**config.mk**
```make
export PLATFORM = asap7
export DESIGN_NAME = piso_serializer_controller
export DESIGN_NICKNAME = d
export VERILOG_FILES = /design/src/rtl/piso_serializer_controller_pkg.sv /design/src/rtl/piso_serializer_controller_bit_timer.sv /design/src/rtl/piso_serializer_controller.sv
export SDC_FILE = /design/constraint.sdc
export NUM_CORES = 1
export LEC_CHECK = 0
export ABC_AREA = 1
export BUFFER_PORTS_ARGS = -buffer_cell BUFx3_ASAP7_75t_R
export CORE_AREA = 2 2 7.6 7.8
export CORNER = BC
export DETAILED_ROUTE_END_ITERATION = 10
export DIE_AREA = 0 0 9.6 9.8
export MAX_ROUTING_LAYER = M5
export PLACE_DENSITY = 0.78
export SLEW_MARGIN = 20
export SYNTH_ARGS = -nofsm -noshare
export SYNTH_HDL_FRONTEND = slang
export SYNTH_SLANG_ARGS = --single-unit
```
**constraint.sdc**
```tcl
# times in ps, capacitances in fF
create_clock -name Clk_In -period 218 [get_ports Clk_In]
set_input_delay 32.7 -clock Clk_In [delete_from_list [all_inputs] [get_ports Clk_In]]
set_output_delay 32.7 -clock Clk_In [all_outputs]
set_load 3 [all_outputs]
```
**src/rtl/piso_serializer_controller_pkg.sv**
```systemverilog
// Shared types and counter-width helpers for the PISO serializer controller.
// Widths are computed from the instance parameters so every instance sizes its own counters.
package piso_ctrl_pkg;

    typedef enum logic [1:0] {
        IDLE  = 2'd0,
        LOAD  = 2'd1,
        SHIFT = 2'd2
    } state_t;

    localparam int DEFAULT_DATA_WIDTH   = 8;
    localparam int DEFAULT_CLKS_PER_BIT = 4;

    // bit_cnt must hold 0..data_width-1; keep at least one bit for a 1-bit frame
    function automatic int bit_cnt_width(input int data_width);
        return (data_width > 1) ? $clog2(data_width) : 1;
    endfunction

    function automatic int clk_cnt_width(input int clks_per_bit);
        return $clog2(clks_per_bit + 1);
    endfunction

endpackage

```
**src/rtl/piso_serializer_controller_bit_timer.sv**
```systemverilog
// Bit-period timer: counts 0..CLKS_PER_BIT-1 while enabled and flags the last clock of a bit.
module piso_bit_timer
    import piso_ctrl_pkg::*;
#(
    parameter int CLKS_PER_BIT = DEFAULT_CLKS_PER_BIT,
    parameter int CNT_W        = clk_cnt_width(DEFAULT_CLKS_PER_BIT)
) (
    input  logic             clk,
    input  logic             rst,
    input  logic             en,
    input  logic             clr,
    output logic [CNT_W-1:0] cnt,
    output logic             tc
);

    localparam logic [CNT_W-1:0] LAST_CNT = CNT_W'(CLKS_PER_BIT - 1);

    logic [CNT_W-1:0] cnt_r;

    assign tc  = (cnt_r == LAST_CNT);
    assign cnt = cnt_r;

    // Counter register: clear wins over counting, wrap to zero on terminal count
    always_ff @(posedge clk or posedge rst) begin
        if (rst) begin
            cnt_r <= '0;
        end else if (clr) begin
            cnt_r <= '0;
        end else if (en) begin
            if (tc) begin
                cnt_r <= '0;
            end else begin
                cnt_r <= cnt_r + CNT_W'(1);
            end
        end else begin
            cnt_r <= cnt_r;
        end
    end

endmodule

```
**src/rtl/piso_serializer_controller.sv**
```systemverilog
// Sequencer for an 8-bit PISO: byte handshake, load/shift strobes and per-bit hold timing.
// Strobes are decoded from registered state and gated by Enable_In, Abort_In and Reset_In.
module piso_serializer_controller
    import piso_ctrl_pkg::*;
#(
    parameter int DATA_WIDTH   = DEFAULT_DATA_WIDTH,
    parameter int CLKS_PER_BIT = DEFAULT_CLKS_PER_BIT
) (
    input  logic                  Clk_In,
    input  logic                  Reset_In,
    input  logic                  Enable_In,
    input  logic                  Abort_In,
    input  logic [DATA_WIDTH-1:0] Data_In,
    input  logic                  Data_Valid_In,
    output logic                  Data_Ready_Out,
    output logic                  PISO_Enable_Out,
    output logic                  PISO_Load_Out,
    output logic                  PISO_Shift_Out,
    output logic [DATA_WIDTH-1:0] PISO_Data_Out,
    output logic                  Serial_Valid_Out,
    output logic                  Frame_Start_Out,
    output logic                  Frame_Done_Out,
    output logic                  Busy_Out
);

    localparam int BIT_CNT_W = bit_cnt_width(DATA_WIDTH);
    localparam int CLK_CNT_W = clk_cnt_width(CLKS_PER_BIT);
    localparam logic [BIT_CNT_W-1:0] LAST_BIT = BIT_CNT_W'(DATA_WIDTH - 1);

    state_t                  state_r;
    state_t                  state_nx_s;
    logic [BIT_CNT_W-1:0]    bit_cnt_r;
    logic [DATA_WIDTH-1:0]   hold_r;
    logic [CLK_CNT_W-1:0]    clk_cnt_s;
    logic                    clk_tc_s;
    logic                    timer_en_s;
    logic                    timer_clr_s;
    logic                    last_bit_s;
    logic                    capture_s;
    logic                    ready_s;
    logic                    load_s;
    logic                    shift_s;
    logic                    serial_valid_s;
    logic                    start_s;
    logic                    done_s;

    assign last_bit_s  = (bit_cnt_r == LAST_BIT);
    assign timer_en_s  = Enable_In && (state_r == SHIFT) && !Abort_In;
    assign timer_clr_s = Enable_In && (Abort_In || (state_r != SHIFT));

    piso_bit_timer #(
        .CLKS_PER_BIT (CLKS_PER_BIT),
        .CNT_W        (CLK_CNT_W)
    ) u_bit_timer (
        .clk (Clk_In),
        .rst (Reset_In),
        .en  (timer_en_s),
        .clr (timer_clr_s),
        .cnt (clk_cnt_s),
        .tc  (clk_tc_s)
    );

    // State register
    always_ff @(posedge Clk_In or posedge Reset_In) begin
        if (Reset_In) begin
            state_r <= IDLE;
        end else begin
            state_r <= state_nx_s;
        end
    end

    // Bit index: cleared outside SHIFT or on abort, advances on each bit-period terminal count
    always_ff @(posedge Clk_In or posedge Reset_In) begin
        if (Reset_In) begin
            bit_cnt_r <= '0;
        end else if (timer_clr_s) begin
            bit_cnt_r <= '0;
        end else if (timer_en_s && clk_tc_s) begin
            if (last_bit_s) begin
                bit_cnt_r <= '0;
            end else begin
                bit_cnt_r <= bit_cnt_r + BIT_CNT_W'(1);
            end
        end else begin
            bit_cnt_r <= bit_cnt_r;
        end
    end

    // Holding register presented to the PISO parallel input
    always_ff @(posedge Clk_In or posedge Reset_In) begin
        if (Reset_In) begin
            hold_r <= '0;
        end else if (capture_s) begin
            hold_r <= Data_In;
        end else begin
            hold_r <= hold_r;
        end
    end

    // Next-state and strobe decode; with Enable_In low everything holds and all strobes stay low
    always_comb begin
        state_nx_s     = state_r;
        capture_s      = 1'b0;
        ready_s        = 1'b0;
        load_s         = 1'b0;
        shift_s        = 1'b0;
        serial_valid_s = 1'b0;
        start_s        = 1'b0;
        done_s         = 1'b0;
        if (Enable_In) begin
            case (state_r)
                IDLE: begin
                    ready_s = !Abort_In;
                    if (Abort_In) begin
                        state_nx_s = IDLE;
                    end else if (Data_Valid_In) begin
                        capture_s  = 1'b1;
                        state_nx_s = LOAD;
                    end else begin
                        state_nx_s = IDLE;
                    end
                end
                LOAD: begin
                    if (Abort_In) begin
                        state_nx_s = IDLE;
                    end else begin
                        load_s     = 1'b1;
                        state_nx_s = SHIFT;
                    end
                end
                SHIFT: begin
                    serial_valid_s = 1'b1;
                    start_s = !Abort_In && (bit_cnt_r == '0) && (clk_cnt_s == '0);
                    if (Abort_In) begin
                        state_nx_s = IDLE;
                    end else if (clk_tc_s && last_bit_s) begin
                        // last clock of the frame doubles as the accept slot for back-to-back bytes
                        done_s  = 1'b1;
                        ready_s = 1'b1;
                        if (Data_Valid_In) begin
                            capture_s  = 1'b1;
                            state_nx_s = LOAD;
                        end else begin
                            state_nx_s = IDLE;
                        end
                    end else begin
                        shift_s    = clk_tc_s;
                        state_nx_s = SHIFT;
                    end
                end
                default: begin
                    state_nx_s = IDLE;
                end
            endcase
        end else begin
            state_nx_s = state_r;
        end
    end

    assign Data_Ready_Out   = ready_s        & ~Reset_In;
    assign PISO_Enable_Out  = Enable_In      & ~Reset_In;
    assign PISO_Load_Out    = load_s         & ~Reset_In;
    assign PISO_Shift_Out   = shift_s        & ~Reset_In;
    assign Serial_Valid_Out = serial_valid_s & ~Reset_In;
    assign Frame_Start_Out  = start_s        & ~Reset_In;
    assign Frame_Done_Out   = done_s         & ~Reset_In;
    assign PISO_Data_Out    = hold_r;
    assign Busy_Out         = (state_r != IDLE);

endmodule

```
Word-level counts from Yosys, hierarchy flattened
Index checks and enable logic that the tools add are counted.

Add/sub/neg operators: 2. Equality and inequality tests: 5. Muxes and demuxes: 35. Bitwise operators: 8. Reductions and logical operators: 15.

Operators with widths (number): $mux 1 (23); $mux 3 (6); $and 1x1->1 (7); $logic_and 1x1->1 (7); $add 3x1->3 const B (2); $logic_not 3->1 (2); $mux 2 (3); $pmux 2 s3 (1); $reduce_bool 2->1 (3); $pmux 1 s2 (2); $eq 3x2->1 const B (1); $eq 3x3->1 const B (1); $eq 2x1->1 const B (1); $eq 2x2->1 const B (1); $logic_not 2->1 (1); $ne 2x2->1 const B (1); $logic_not 1->1 (1); $logic_or 1x1->1 (1); $not 1->1 (1).

Register bits: 16. Logic and storage cells: 69.

Longest topological paths before layout
Gate-level depths: netlist (run 1).

Word-level depth: 7. Gate-level depth with buffers: 7.

Cells and area by module
Synthesis (run 1) repeated with hierarchy kept, for this count alone.

Cell total of the unflattened synthesis: 118. Area total of the unflattened synthesis: 16.257 sq um.

By module, submodules not included: piso_serializer_controller (instances 1, cells each 101, area an instance 13.866 sq um, seq. area each 4.928 sq um); piso_bit_timer (instances 1, cells each 17, area an instance 2.391 sq um, seq. area each 1.137 sq um).

Worst setup path before layout (run 1)
Ideal clock, no wire load.

Kind: flip-flop to output port. From: reg state_r[0]. To: out Data_Ready_Out. Data arrival time: 142.9 ps. Path slack: 42.4 ps. Cell stages (with the launch flop): 6. Buffers on the path: 1. Cell sequence: DFFASRHQNx1 -> NAND3x2 -> INVx2 -> AOI21x1 -> BUFx6f -> NOR2x1.

Word-level cells in the longest chain between the ends: 4.

Ends and longest elaborated chain: start, declared (line piso_serializer_controller.sv:30) `state_t state_r;`; start signal, assigned (line piso_serializer_controller.sv:68) `state_r <= state_nx_s;`; $eq 2x2->1 or $logic_not 2->1 (tied branches) (line piso_serializer_controller.sv:111) `case (state_r)`; $pmux 1 s2 (*) (line piso_serializer_controller.sv:111); $mux 1 (*) (line piso_serializer_controller.sv:110) `if (Enable_In) begin`; $and 1x1->1 (*) (line piso_serializer_controller.sv:160) `assign Data_Ready_Out = ready_s & ~Reset_In;`; end, declared (line piso_serializer_controller.sv:15) `output logic Data_Ready_Out,`.

Mark *: on every way between the ends. The rest lies on a longest branch, timed or not.

Final worst setup path (run 1)
From: reg bit_cnt_r[1]. To: out PISO_Shift_Out.

Word-level cells in the longest chain between the ends: 7.

Ends and longest elaborated chain: start, declared (line piso_serializer_controller.sv:32) `logic [BIT_CNT_W-1:0] bit_cnt_r;`; start signal, assigned (line piso_serializer_controller.sv:82) `bit_cnt_r <= bit_cnt_r + BIT_CNT_W'(1);`; start signal, assigned (line piso_serializer_controller.sv:85) `bit_cnt_r <= bit_cnt_r;`; $eq 3x3->1 (line piso_serializer_controller.sv:47) `assign last_bit_s = (bit_cnt_r == LAST_BIT);`; $logic_and 1x1->1 (line piso_serializer_controller.sv:136) `end else if (clk_tc_s && last_bit_s) begin`; $mux 1 (line piso_serializer_controller.sv:136); $mux 1 (line piso_serializer_controller.sv:134) `if (Abort_In) begin`; $mux 1 (line piso_serializer_controller.sv:111); $mux 1 (line piso_serializer_controller.sv:110); $and 1x1->1 (line piso_serializer_controller.sv:163) `assign PISO_Shift_Out = shift_s & ~Reset_In;`; end, declared (line piso_serializer_controller.sv:18) `output logic PISO_Shift_Out,`.

Every way passes these cells.

==> run summary, run 1 <==
=======================================================================================
Outcome                                                                       completed
Cell area after synthesis                                                     16.1 um^2
Cell with the largest stage delay on the worst path                         DFFASRHQNx1
Final Hold Vio Count                                                                  0
Number of flip-flops and latches in the synthesized netlist                          16
Wire length of the first global-routing pass                                     508 um
Adder-cell share of the synthesized area                                             0%
Vertical extent of the die                                                      9.80 um
Cell type contributing the most total cell area after synthesis             DFFASRHQNx1
Final Instance Count excl. Fillers                                                  198
Post-synthesis sequential area ratio                                              37.8%
Routed wire per std cell                                                        1.53 um
M3 wire length                                                                   146 um
Power density over the cells                                               16600 nW/um^2
Share of cells above drive strength 1                                             41.1%
Placement row count                                                                  20
Top cell types by occurrence after synthesis                               DFFASRHQNx1, INVx1, NOR2x1, NAND2x2
Area overhead of the layout relative to synthesis                                 27.8%
Clock sink total                                                                     16
Clock buffer count from CTS                                                           3
Maximum vdd drop                                                              0.00962 V
Setup repair after global routing missed its margin                                true
Total of hold buffers inserted after clock tree synthesis                             0
Congestion Overflow GR                                                                0
I/O Pins                                                                             29
Number of vias per cell                                                            5.45
Fraction of synthesized cell area taken by the top area cell type                 37.8%
Relative slew margins                                                             74.1%
TritonCTS clock tree                                                               done
Via count of the first global-routing pass                                         1066
Biggest area contributors in the synthesized netlist                       DFFASRHQNx1, NAND2x2, NAND3x1
Pleak                                                                           10.4 nW
Combinational family with the most area after synthesis                    simple AND/OR/NAND/NOR gates
Core Footprint                                                                29.7 um^2
Width of the die                                                                9.60 um
Setup skew after layout                                                         2.60 ps
Pin count of the biggest net entering global routing                                 17
Utilization after layout                                                          69.0%
Clock transition at path regs                                                     20 ps
DRC violations left                                                                   0
Final worst-path cycle share                                                      97.4%
Highest Signal Layer                                                                 M5
Number of violations reported at the end of detailed-routing iteration 0             21
Xor/xnor cell area share of the yosys netlist                                        0%
Cells traversed along the worst timing path                                NOR2x2, NAND2x2, NOR2x2, NOR2x1, AND3x1, BUFx3
Final setup vio count                                                                 0
Floorplan die area                                                            94.1 um^2
Fillers                                                                             175
Share of flip-flops with an asynchronous set or reset                              100%
Most common cell in the synthesized netlist                                 DFFASRHQNx1
Number of max-slew violations in the final report                                     0
DRT antenna net count                                                                 0
Vias                                                                               1080
Total length of routed wires                                                     302 um
CTS max path bufs                                                                     2
Starting utilization of the core area                                             54.0%
Class of the most critical hold timing path                                      in2reg
Crit path DAT                                                                    180 ps
Resized cells post-CTS                                                                0
CTS root buffer                                                                   BUFx2
Synthesized-area fraction occupied by and/or/nand/nor cells                       39.3%
Placed cells                                                                        191
Global placement routability congestion                                           0.509
Post-Route Hold Slack                                                           9.93 ps
Worst path most repeated cell                                                    NOR2x2
Min Tclk post-route                                                              212 ps
# H-tree levels                                                                       1
Routed length on M2                                                              108 um
Total of buffers placed on input and output ports                                    28
Syn Area/Cell                                                                0.146 um^2
Number of library cell types mapped by synthesis                                     22
Number of optimization iterations in the first detailed-route pass                    2
Kind of end point of the critical path                                      output port
Post-layout net count                                                               173
Max-cap violations                                                                    0
Clock latency on the worst-skew pair                                              32 ps
Required time at the endpoint of the critical path                               185 ps
Startpoint class of the critical path                                         flip-flop
Critical Setup Path Class                                                       reg2out
Largest incremental delay on the critical path                                    56 ps
Mapped Cells                                                                        110
Transition time of the tightest slew-check pin                                  82.8 ps
Commonest register cell after synthesis                                     DFFASRHQNx1
Overall fraction of global-route tracks in use                                    5.46%
N_diodes                                                                              0
F_max                                                                          4710 MHz
Total M4 wirelength after detailed routing                                        29 um
Hpwl dp                                                                          258 um
Synth Warn #                                                                          1
Maximum fanout along the worst path                                                   4
Compound-cell area share of the yosys netlist                                     13.4%
Worst-case setup slack after placement                                          35.5 ps
Worst Slack Setup Final                                                         5.76 ps
=======================================================================================
[final cells by class]
| cell class | count | area (um^2) | area share [%] |
|---|---|---|---|
| Tap cell | 40 | 1.17 | 5.69 |
| Timing Repair Buffer | 34 | 2.97 | 14.5 |
| Clock buffer | 3 | 0.219 | 1.07 |
| Sequential cell | 16 | 6.07 | 29.6 |
| Tie cell | 16 | 0.700 | 3.41 |
| Multi-Input combinational cell | 70 | 8.47 | 41.3 |
| Inverter | 19 | 0.919 | 4.48 |
[cells in the final DEF, fill, tap and decap left out, drive strengths merged, types with 2 or more instances in the layout]
cell	netlist	layout
AND2	2	2
DFFASRHQN	16	16
OAI21	9	9
INV	19	19
NOR2	17	17
BUF	4	37
NAND3	10	10
NAND2	14	14
AO21	3	3
TIEHI	1	16
AND3	5	5
AOI21	5	5
[path summary, 6_finish.rpt]
kind | startpoint | endpoint | slack [ps] | cells after the start
setup / recovery | bit_cnt_r[1]$_DFFE_PP0P_ | PISO_Shift_Out | 6 | 6
hold / removal | Enable_In | state_r[0]$_DFFE_PP0P_ | 10 | 2
setup reg to reg | bit_cnt_r[1]$_DFFE_PP0P_ | PISO_Data_Out[2]$_DFFE_PP0P_ | 40 | 7
hold reg to reg | PISO_Data_Out[4]$_DFFE_PP0P_ | PISO_Data_Out[4]$_DFFE_PP0P_ | 47 | 3
max in group asynchronous | Reset_In | state_r[1]$_DFFE_PP0P_ | 184 | 3
min in group asynchronous | Reset_In | bit_cnt_r[2]$_DFFE_PP0P_ | 18 | 3
[sequential cells by signal, indices dropped and copies added (netlist names)]
| name | cells |
|---|---|
| bit_cnt_r | 3 |
| u_bit_timer.cnt | 3 |
| state_r | 2 |
| PISO_Data_Out | 8 |
[timing repair]
action / in CTS / in global routing
endpoints found under the hold margin: 0 / 0
endpoints found under the setup margin: 1 / 2
pin swaps: 0 / 1
setup buffers: 1 / 3
[through the flow]
stage	setup TNS, ps	total power [mW]	cell area, um^2
finish	0	0.340	20.5
global route	-1.07	0.352	20.5
CTS	0	0.339	20.3
detailed placement	0	0.289	19.9
global placement	0	0.286	19.9
floorplan	0	0.247	16.7
[critical path, delay by kind of cell (launching register included)]
| kind | cells | cell delay (ps) |
|---|---|---|
| simple gates | 5 | 75 |
| flops | 1 | 56 |
| buf+inv | 1 | 15 |
[power by group]
part / internal, mW / total (mW) / switching, mW
Combinational: 0.0682 / 0.165 / 0.0964
Sequential: 0.113 / 0.124 / 0.0117
Clock: 0.0188 / 0.0512 / 0.0324
Total: 0.200 / 0.340 / 0.141
[routing by layer]
metal  GRT usage, %  up-vias
M1                -      424
M2             9.03      580
M3             7.86       56
M4             1.76       20
M5             1.92        0
M6                -        0
M7                -        -
[cell families (layout without fill, tap and decap cells)]
group	count (synthesis)	in the layout
compound gates	19	19
other cells	1	16
flops	16	16
simple gates	51	51
buf+inv	23	56
Power figures use the tool's default switching activity.
==> run 2, diff against run 1 <==
ABC_AREA = 0   (was 1)
CORE_AREA = 2 2 7.2 7.4   (was 2 2 7.6 7.8)
DIE_AREA = 0 0 9.2 9.4   (was 0 0 9.6 9.8)
PLACE_DENSITY = 0.76   (was 0.78)
SLEW_MARGIN = not set   (was 20)
==> run 2 against run 1 <==
  * Routed wire length shrank 7.0%
  * Cell area decreased by 14%
  * Total power up 24%
  * Clock-buffer cell count up 1
  * Sequential share of layout area is 4.8 points higher
  * Non-clock buffer count is 1 higher
  * Final cell count decreased by 9.1%
  * Combinational power rose by 24%
  * Largest cell class is now sequential cells
==> run summary, run 2 <==
=======================================================================================
Routed wire per std cell                                                        1.56 um   +2.4%
Outcome                                                                       completed
Post-synthesis sequential area ratio                                              47.0%   +9.2 points
Syn Area/Cell                                                                0.140 um^2   -3.8%
Final worst-path cycle share                                                      96.6%   -0.71 points
Cell area after synthesis                                                     12.9 um^2   -20%
Class of the most critical hold timing path                                      in2reg
Placement row count                                                                  19   -5.0%
Biggest area contributors in the synthesized netlist                       DFFASRHQNx1, OA21x2, AO21x1
Most common cell in the synthesized netlist                                 DFFASRHQNx1
Final Hold Vio Count                                                                  0   unchanged
Register-to-register path setup slack                                             45 ps   +5 ps
Vias                                                                               1019   -5.6%
Transition time of the tightest slew-check pin                                  58.6 ps   -24.2 ps
Maximum fanout along the worst path                                                   9   +5
Routed length on M2                                                               97 um   -10%
Starting utilization of the core area                                             49.1%   -4.9 points
Clock sink total                                                                     16   unchanged
Area overhead of the layout relative to synthesis                                 36.7%
WHS Endpoint                                                               state_r[0]$_DFFE_PP0P_
Fraction of synthesized cell area taken by the top area cell type                 47.0%   +9.2 points
DRT antenna net count                                                                 0   unchanged
Width of the die                                                                9.20 um   -4.2%
Worst hold start                                                              Enable_In
Number of violations reported at the end of detailed-routing iteration 0             21   unchanged
Post-layout net count                                                               156   -9.8%
Worst-case setup slack after placement                                          39.8 ps   +4.32 ps
Min Tclk post-route                                                              211 ps   -1.55 ps
Number of cells on the worst hold path                                                2   unchanged
Required time at the endpoint of the critical path                               185 ps   about the same
Number of flip-flops and latches in the synthesized netlist                          16   unchanged
Fillers                                                                             159   -9.1%
Total area of sequential cells                                                6.07 um^2   unchanged
CTS max path bufs                                                                     2   unchanged
Crit path DAT                                                                    178 ps   -2 ps
DRC violations left                                                                   0   unchanged
Power density over the cells                                               23900 nW/um^2   +44%
Wire length of the first global-routing pass                                     460 um   -9.4%
Maximum vdd drop                                                               0.0122 V   +27%
Setup skew after layout                                                         2.22 ps   -0.388 ps
Relative slew margins                                                             81.7%   +7.6 points
Worst R2R Path Depth                                                                  5   -2
Summed negative setup slack over all endpoints                                     0 ps   unchanged
Worst Slack Setup Final                                                         7.31 ps   +1.55 ps
Clock buffer count from CTS                                                           3   unchanged
M3 wire length                                                                   123 um   -16%
Leading cell type in the layout, fill and taps excluded                           BUFx3
Hpwl dp                                                                          229 um   -11%
Total length of routed wires                                                     281 um   -7.0%
CTS root buffer                                                                   BUFx2
Synth Warn #                                                                          1   unchanged
Congestion Overflow GR                                                                0   unchanged
Overall fraction of global-route tracks in use                                    5.34%   -0.13 points
Mapped Cells                                                                         92   -16%
Number of library cell types mapped by synthesis                                     24   +9.1%
Startpoint class of the critical path                                         flip-flop
Reg-to-reg critical path startpoint                                        bit_cnt_r[1]$_DFFE_PP0P_
Share of flip-flops with an asynchronous set or reset                              100%   unchanged
Clock latency on the worst-skew pair                                              32 ps   about the same
Critical Setup Path Class                                                       reg2out
Number of optimization iterations in the first detailed-route pass                    3   +1
Final setup vio count                                                                 0   unchanged
Commonest cells after routing, fill and taps aside                         BUFx3, DFFASRHQNx1, TIEHIx1, INVx1, AO21x1
Via count of the first global-routing pass                                          983   -7.8%
Total M4 wirelength after detailed routing                                        37 um   +28%
Cell type contributing the most total cell area after synthesis             DFFASRHQNx1
Number of max-slew violations in the final report                                     0   unchanged
Commonest register cell after synthesis                                     DFFASRHQNx1
Global placement routability congestion                                           0.559   +9.8%
Kind of end point of the critical path                                      output port
Number of flip-flops in the largest register                                          8   unchanged
Core Footprint                                                                26.3 um^2   -12%
Share of cells above drive strength 1                                             41.5%   +0.41 points
F_max                                                                          4750 MHz   +0.74%
Reg2Reg Capture Point                                                      PISO_Data_Out[5]$_DFFE_PP0P_
N_diodes                                                                              0   unchanged
Multi-input gate area in the final layout                                     5.57 um^2   -34%
Top cell types by occurrence after synthesis                               DFFASRHQNx1, INVx1, AO21x1, OA21x2, AND3x1
Vertical extent of the die                                                      9.40 um   -4.1%
TritonCTS clock tree                                                               done
Number of vias per cell                                                            5.66   +3.8%
Floorplan die area                                                            86.5 um^2   -8.1%
Total of buffers placed on input and output ports                                    28   unchanged
Pleak                                                                           8.72 nW   -16%
# H-tree levels                                                                       1   unchanged
Max-cap violations                                                                    0   unchanged
Pin count of the biggest net entering global routing                                 15   -2
Post-Route Hold Slack                                                           8.41 ps   -1.52 ps
I/O Pins                                                                             29   unchanged
Setup repair after global routing missed its margin                               false
Clock transition at path regs                                                     21 ps   about the same
=======================================================================================
==> run 2: cells by family (layout without fill, tap and decap cells) <==
family,count (synthesis),count (layout),synth area share (%)
buf+inv,21,56,10.0
simple gates,25,25,19.4
other cells,1,16,0.339
compound gates,29,29,23.3
flops,16,16,47.0
==> run 2: report_power, final <==
part / switching (mW) / internal, mW
Clock: 0.0360 / 0.0392
Combinational: 0.0965 / 0.108
Sequential: 0.0130 / 0.129
Total: 0.145 / 0.276
==> run 2: worst max-delay path: stages, from the launching register on <==
cell and delay, ps:
DFFASRHQNx1 62, AND3x1 41, AND4x1 26, BUFx3 15
==> run 2: metal layers <==
metal  part of all wire (%)  up-vias  track usage [%]
M7                        0        -                -
M6                        0        0                -
M5                      8.2        0             2.28
M4                       13       21             2.62
M3                       44       72             7.46
M2                       35      528             7.90
M1                        -      398                -
==> run 2: per-stage QoR <==
step	instances	util, %	power, mW	instance area (um^2)
3_5_place_dp	170	63.4	0.333	16.7
2_1_floorplan	107	-	0.276	13.6
4_1_cts	175	65.2	0.407	17.2
6_report	180	67.1	0.421	17.7
3_3_place_gp	170	63.4	0.331	16.7
5_1_grt	180	67.1	0.438	17.7
==> run 2: what timing repair did <==
item | in CTS | in global routing
setup buffers | 0 | 5
endpoints found under the setup margin | 0 | 4
hold buffers | 1 | 0
resized for setup | 0 | 1
endpoints found under the hold margin | 2 | 0
==> run 2: cell type report <==
| cell class | count | share of cell area, % |
|---|---|---|
| repair buffers | 35 | 17.3 |
| tie cells | 16 | 3.96 |
| well taps | 38 | 6.28 |
| clock buffers | 4 | 2.23 |
| flip-flops and latches | 16 | 34.4 |
| multi-input cells | 54 | 31.5 |
| inverters | 17 | 4.38 |
==> run 2: worst max-delay path by stage <==
stage | cells after the start | end | from
global placement | 4 | PISO_Shift_Out | state_r[1]$_DFFE_PP0P_
floorplan | 3 | Data_Ready_Out | Reset_In
detailed placement | 4 | PISO_Shift_Out | state_r[1]$_DFFE_PP0P_
finish | 3 | PISO_Shift_Out | state_r[0]$_DFFE_PP0P_
CTS | 4 | PISO_Shift_Out | state_r[1]$_DFFE_PP0P_
global route | 5 | PISO_Shift_Out | u_bit_timer.cnt[0]$_DFFE_PP0P_
==> run 3, diff against run 2 <==
CORE_AREA = 1 1 6 6.2   (was 2 2 7.2 7.4)
CTS_BUF_LIST = BUFx4_ASAP7_75t_R BUFx8_ASAP7_75t_R   (was not set)
DIE_AREA = 0 0 7 7.2   (was 0 0 9.2 9.4)
PLACE_DENSITY = 0.81   (was 0.76)
==> run 3 against run 2 <==
  * Sequential power is essentially flat
  * Sequential share of layout area shrank 0.25 points
  * Hold slack lost 3.6 ps
  * Clock skew shrank 0.62 ps
  * Combinational power shrank 2%
  * Die area shrank 42%
  * Clock power grew 19%
  * First-iteration DRC count shrank 48%
  * Cell area grew 0.74%
  * Via count grew 6.3%
  * Non-clock buffer count grew 1
  * Largest cell class unchanged
==> run summary, run 3 (synthesis results as in run 2) <==
=======================================================================================
M3 wire length                                                                   129 um   +4.9%
Overall fraction of global-route tracks in use                                    8.81%   +3.5 points
CTS root buffer                                                                   BUFx4
Fillers                                                                             128   -19%
# H-tree levels                                                                       1   unchanged
N_diodes                                                                              0   unchanged
Routed wire per std cell                                                        1.51 um   -3.0%
DRC violations left                                                                   0   unchanged
Worst R2R Path Depth                                                                  5   unchanged
Highest Signal Layer                                                                 M5
Number of flip-flops in the largest register                                          8   unchanged
Total M4 wirelength after detailed routing                                        31 um   -16%
Core Footprint                                                                24.1 um^2   -8.3%
Fraction of power spent switching nets                                            33.5%   -0.98 points
Congestion Overflow GR                                                                0   unchanged
Hpwl dp                                                                          195 um   -15%
Required time at the endpoint of the critical path                               185 ps   about the same
Setup skew after layout                                                         1.59 ps   -0.623 ps
Min Tclk post-route                                                              218 ps   +6.83 ps
Placement row count                                                                  18   -1
Routed length on M2                                                               94 um   -3.1%
DRT antenna net count                                                                 0   unchanged
Flop pwr share                                                                    33.0%   -0.6 points
Via count of the first global-routing pass                                          963   -2.0%
Cell with the largest stage delay on the worst path                         DFFASRHQNx1
Setup repair after global routing missed its margin                                true
CTS max path bufs                                                                     2   unchanged
Outcome                                                                       completed
Share of cells above drive strength 1                                             42.0%   +0.41 points
Post-layout net count                                                               157   +0.64%
Pin count of the biggest net entering global routing                                 18   +3
Power density over the cells                                               24400 nW/um^2   +2.3%
Clock sink total                                                                     16   unchanged
Maximum fanout along the worst path                                                   5   -4
Kind of end point of the critical path                                      output port
Area overhead of the layout relative to synthesis                                 37.7%
Final Hold Vio Count                                                                  0   unchanged
Total Power Consumption                                                        0.435 mW   +3.1%
Clock network fraction of design power                                            20.7%   +2.9 points
Floorplan die area                                                            50.4 um^2   -42%
Clock buffer count from CTS                                                           3   unchanged
Comb power frac                                                                   46.3%   -2.3 points
Total of hold buffers inserted after clock tree synthesis                             0   -1
Utilization after layout                                                          73.7%   +6.6 points
I/O Pins                                                                             29   unchanged
F_max                                                                          4600 MHz   -3.1%
TritonCTS clock tree                                                               done
Max-cap violations                                                                    0   unchanged
Number of violations reported at the end of detailed-routing iteration 0             11   -48%
Class of the most critical hold timing path                                      in2reg
Global placement routability congestion                                           0.555   -0.73%
Clock latency on the worst-skew pair                                              38 ps   +5 ps
Final setup vio count                                                                 0   unchanged
Starting utilization of the core area                                             53.5%   +4.4 points
Number of cells on the worst hold path                                                2   unchanged
Clock transition at path regs                                                     15 ps   -6 ps
Crit path DAT                                                                    185 ps   +7 ps
Total length of routed wires                                                     271 um   -3.6%
Total of buffers placed on input and output ports                                    28   unchanged
Critical Setup Path Class                                                       reg2out
Cell-internal power                                                            0.289 mW   +4.6%
Largest incremental delay on the critical path                                    56 ps   -5 ps
Net Sw Power                                                                   0.146 mW   +0.17%
Transition time of the tightest slew-check pin                                  59.3 ps   +0.783 ps
Cells traversed along the worst timing path                                NOR2x2, NAND2x2, OR4x1, AND4x1, BUFx3
Width of the die                                                                   7 um   -24%
Wire length of the first global-routing pass                                     438 um   -4.8%
Commonest cells after routing, fill and taps aside                         BUFx3, DFFASRHQNx1, TIEHIx1, INVx1, AO21x1
Vertical extent of the die                                                      7.20 um   -23%
Pleak                                                                           9.04 nW   +3.7%
Vias                                                                               1083   +6.3%
Leading cell type in the layout, fill and taps excluded                           BUFx3
Maximum vdd drop                                                               0.0116 V   -4.8%
Number of max-slew violations in the final report                                     0   unchanged
Number of optimization iterations in the first detailed-route pass                    2   -1
Number of vias per cell                                                            6.05   +6.9%
Relative slew margins                                                             81.5%   -0.24 points
Final worst-path cycle share                                                      99.8%   +3.1 points
Startpoint class of the critical path                                         flip-flop
=======================================================================================
-- run 3: repair_timing --
item                                    in CTS  in global routing
pin swaps                                    0                  4
gates resized for setup                      0                  1
hold endpoints to repair                     0                  0
endpoints found under the setup margin       2                  2
setup buffers                                3                  4
-- run 3: through the flow --
| stage | instances | cell area [um^2] | setup TNS [ps] | setup WS [ps] | hold slack, ps |
|---|---|---|---|---|---|
| after detailed placement | 168 | 16.6 | 0 | 41.4 | 45.7 |
| after global placement | 168 | 16.6 | 0 | 42.0 | 45.5 |
| after floorplan | 107 | 13.6 | 0 | 47.7 | 37.6 |
| after global routing | 179 | 17.8 | -4.34 | -4.34 | 4.60 |
| after CTS | 175 | 17.4 | 0 | 0.465 | 4.64 |
| final | 179 | 17.8 | 0 | 0.476 | 4.77 |
-- run 3: area by class of cell --
| type | instances | area, um^2 | area share (%) |
|---|---|---|---|
| clock buffers | 4 | 0.481 | 2.70 |
| flip-flops and latches | 16 | 6.07 | 34.1 |
| tie cells | 16 | 0.700 | 3.93 |
| well taps | 36 | 1.05 | 5.90 |
| inverters | 17 | 0.773 | 4.34 |
| multi-input cells | 54 | 5.57 | 31.3 |
| repair buffers | 36 | 3.15 | 17.7 |
-- run 3: power groups by stage --
stage                     Sequential [mW]  Combinational, mW  Clock (mW)
after CTS                           0.143              0.190      0.0898
after detailed placement            0.148              0.183           0
final                               0.143              0.201      0.0898
after floorplan                     0.145              0.132           0
after global placement              0.147              0.182           0
after global routing                0.145              0.209      0.0943
-- run 3: worst max-delay path: cells and delay by family, from the launching register on --
kind	cells	cell delay, ps
simple gates	4	74
buf+inv	1	15
flops	1	56
-- run 3: final timing paths --
kind	from	endpoint	slack (ps)
min reg2reg	bit_cnt_r[2]$_DFFE_PP0P_	bit_cnt_r[2]$_DFFE_PP0P_	47
max reg2reg	bit_cnt_r[1]$_DFFE_PP0P_	PISO_Data_Out[5]$_DFFE_PP0P_	49
max	u_bit_timer.cnt[0]$_DFFE_PP0P_	PISO_Shift_Out	0.5
max in group asynchronous	Reset_In	PISO_Data_Out[0]$_DFFE_PP0P_	193
min in group asynchronous	Reset_In	PISO_Data_Out[4]$_DFFE_PP0P_	13
min	Enable_In	state_r[0]$_DFFE_PP0P_	5
-- run 3: metal layers --
layer  GRT usage (%)  vias up
M1                 -      400
M2              14.2      561
M3              13.3      102
M4              2.87       20
M5              2.84        0
M6                 -        0
M7                 -        -
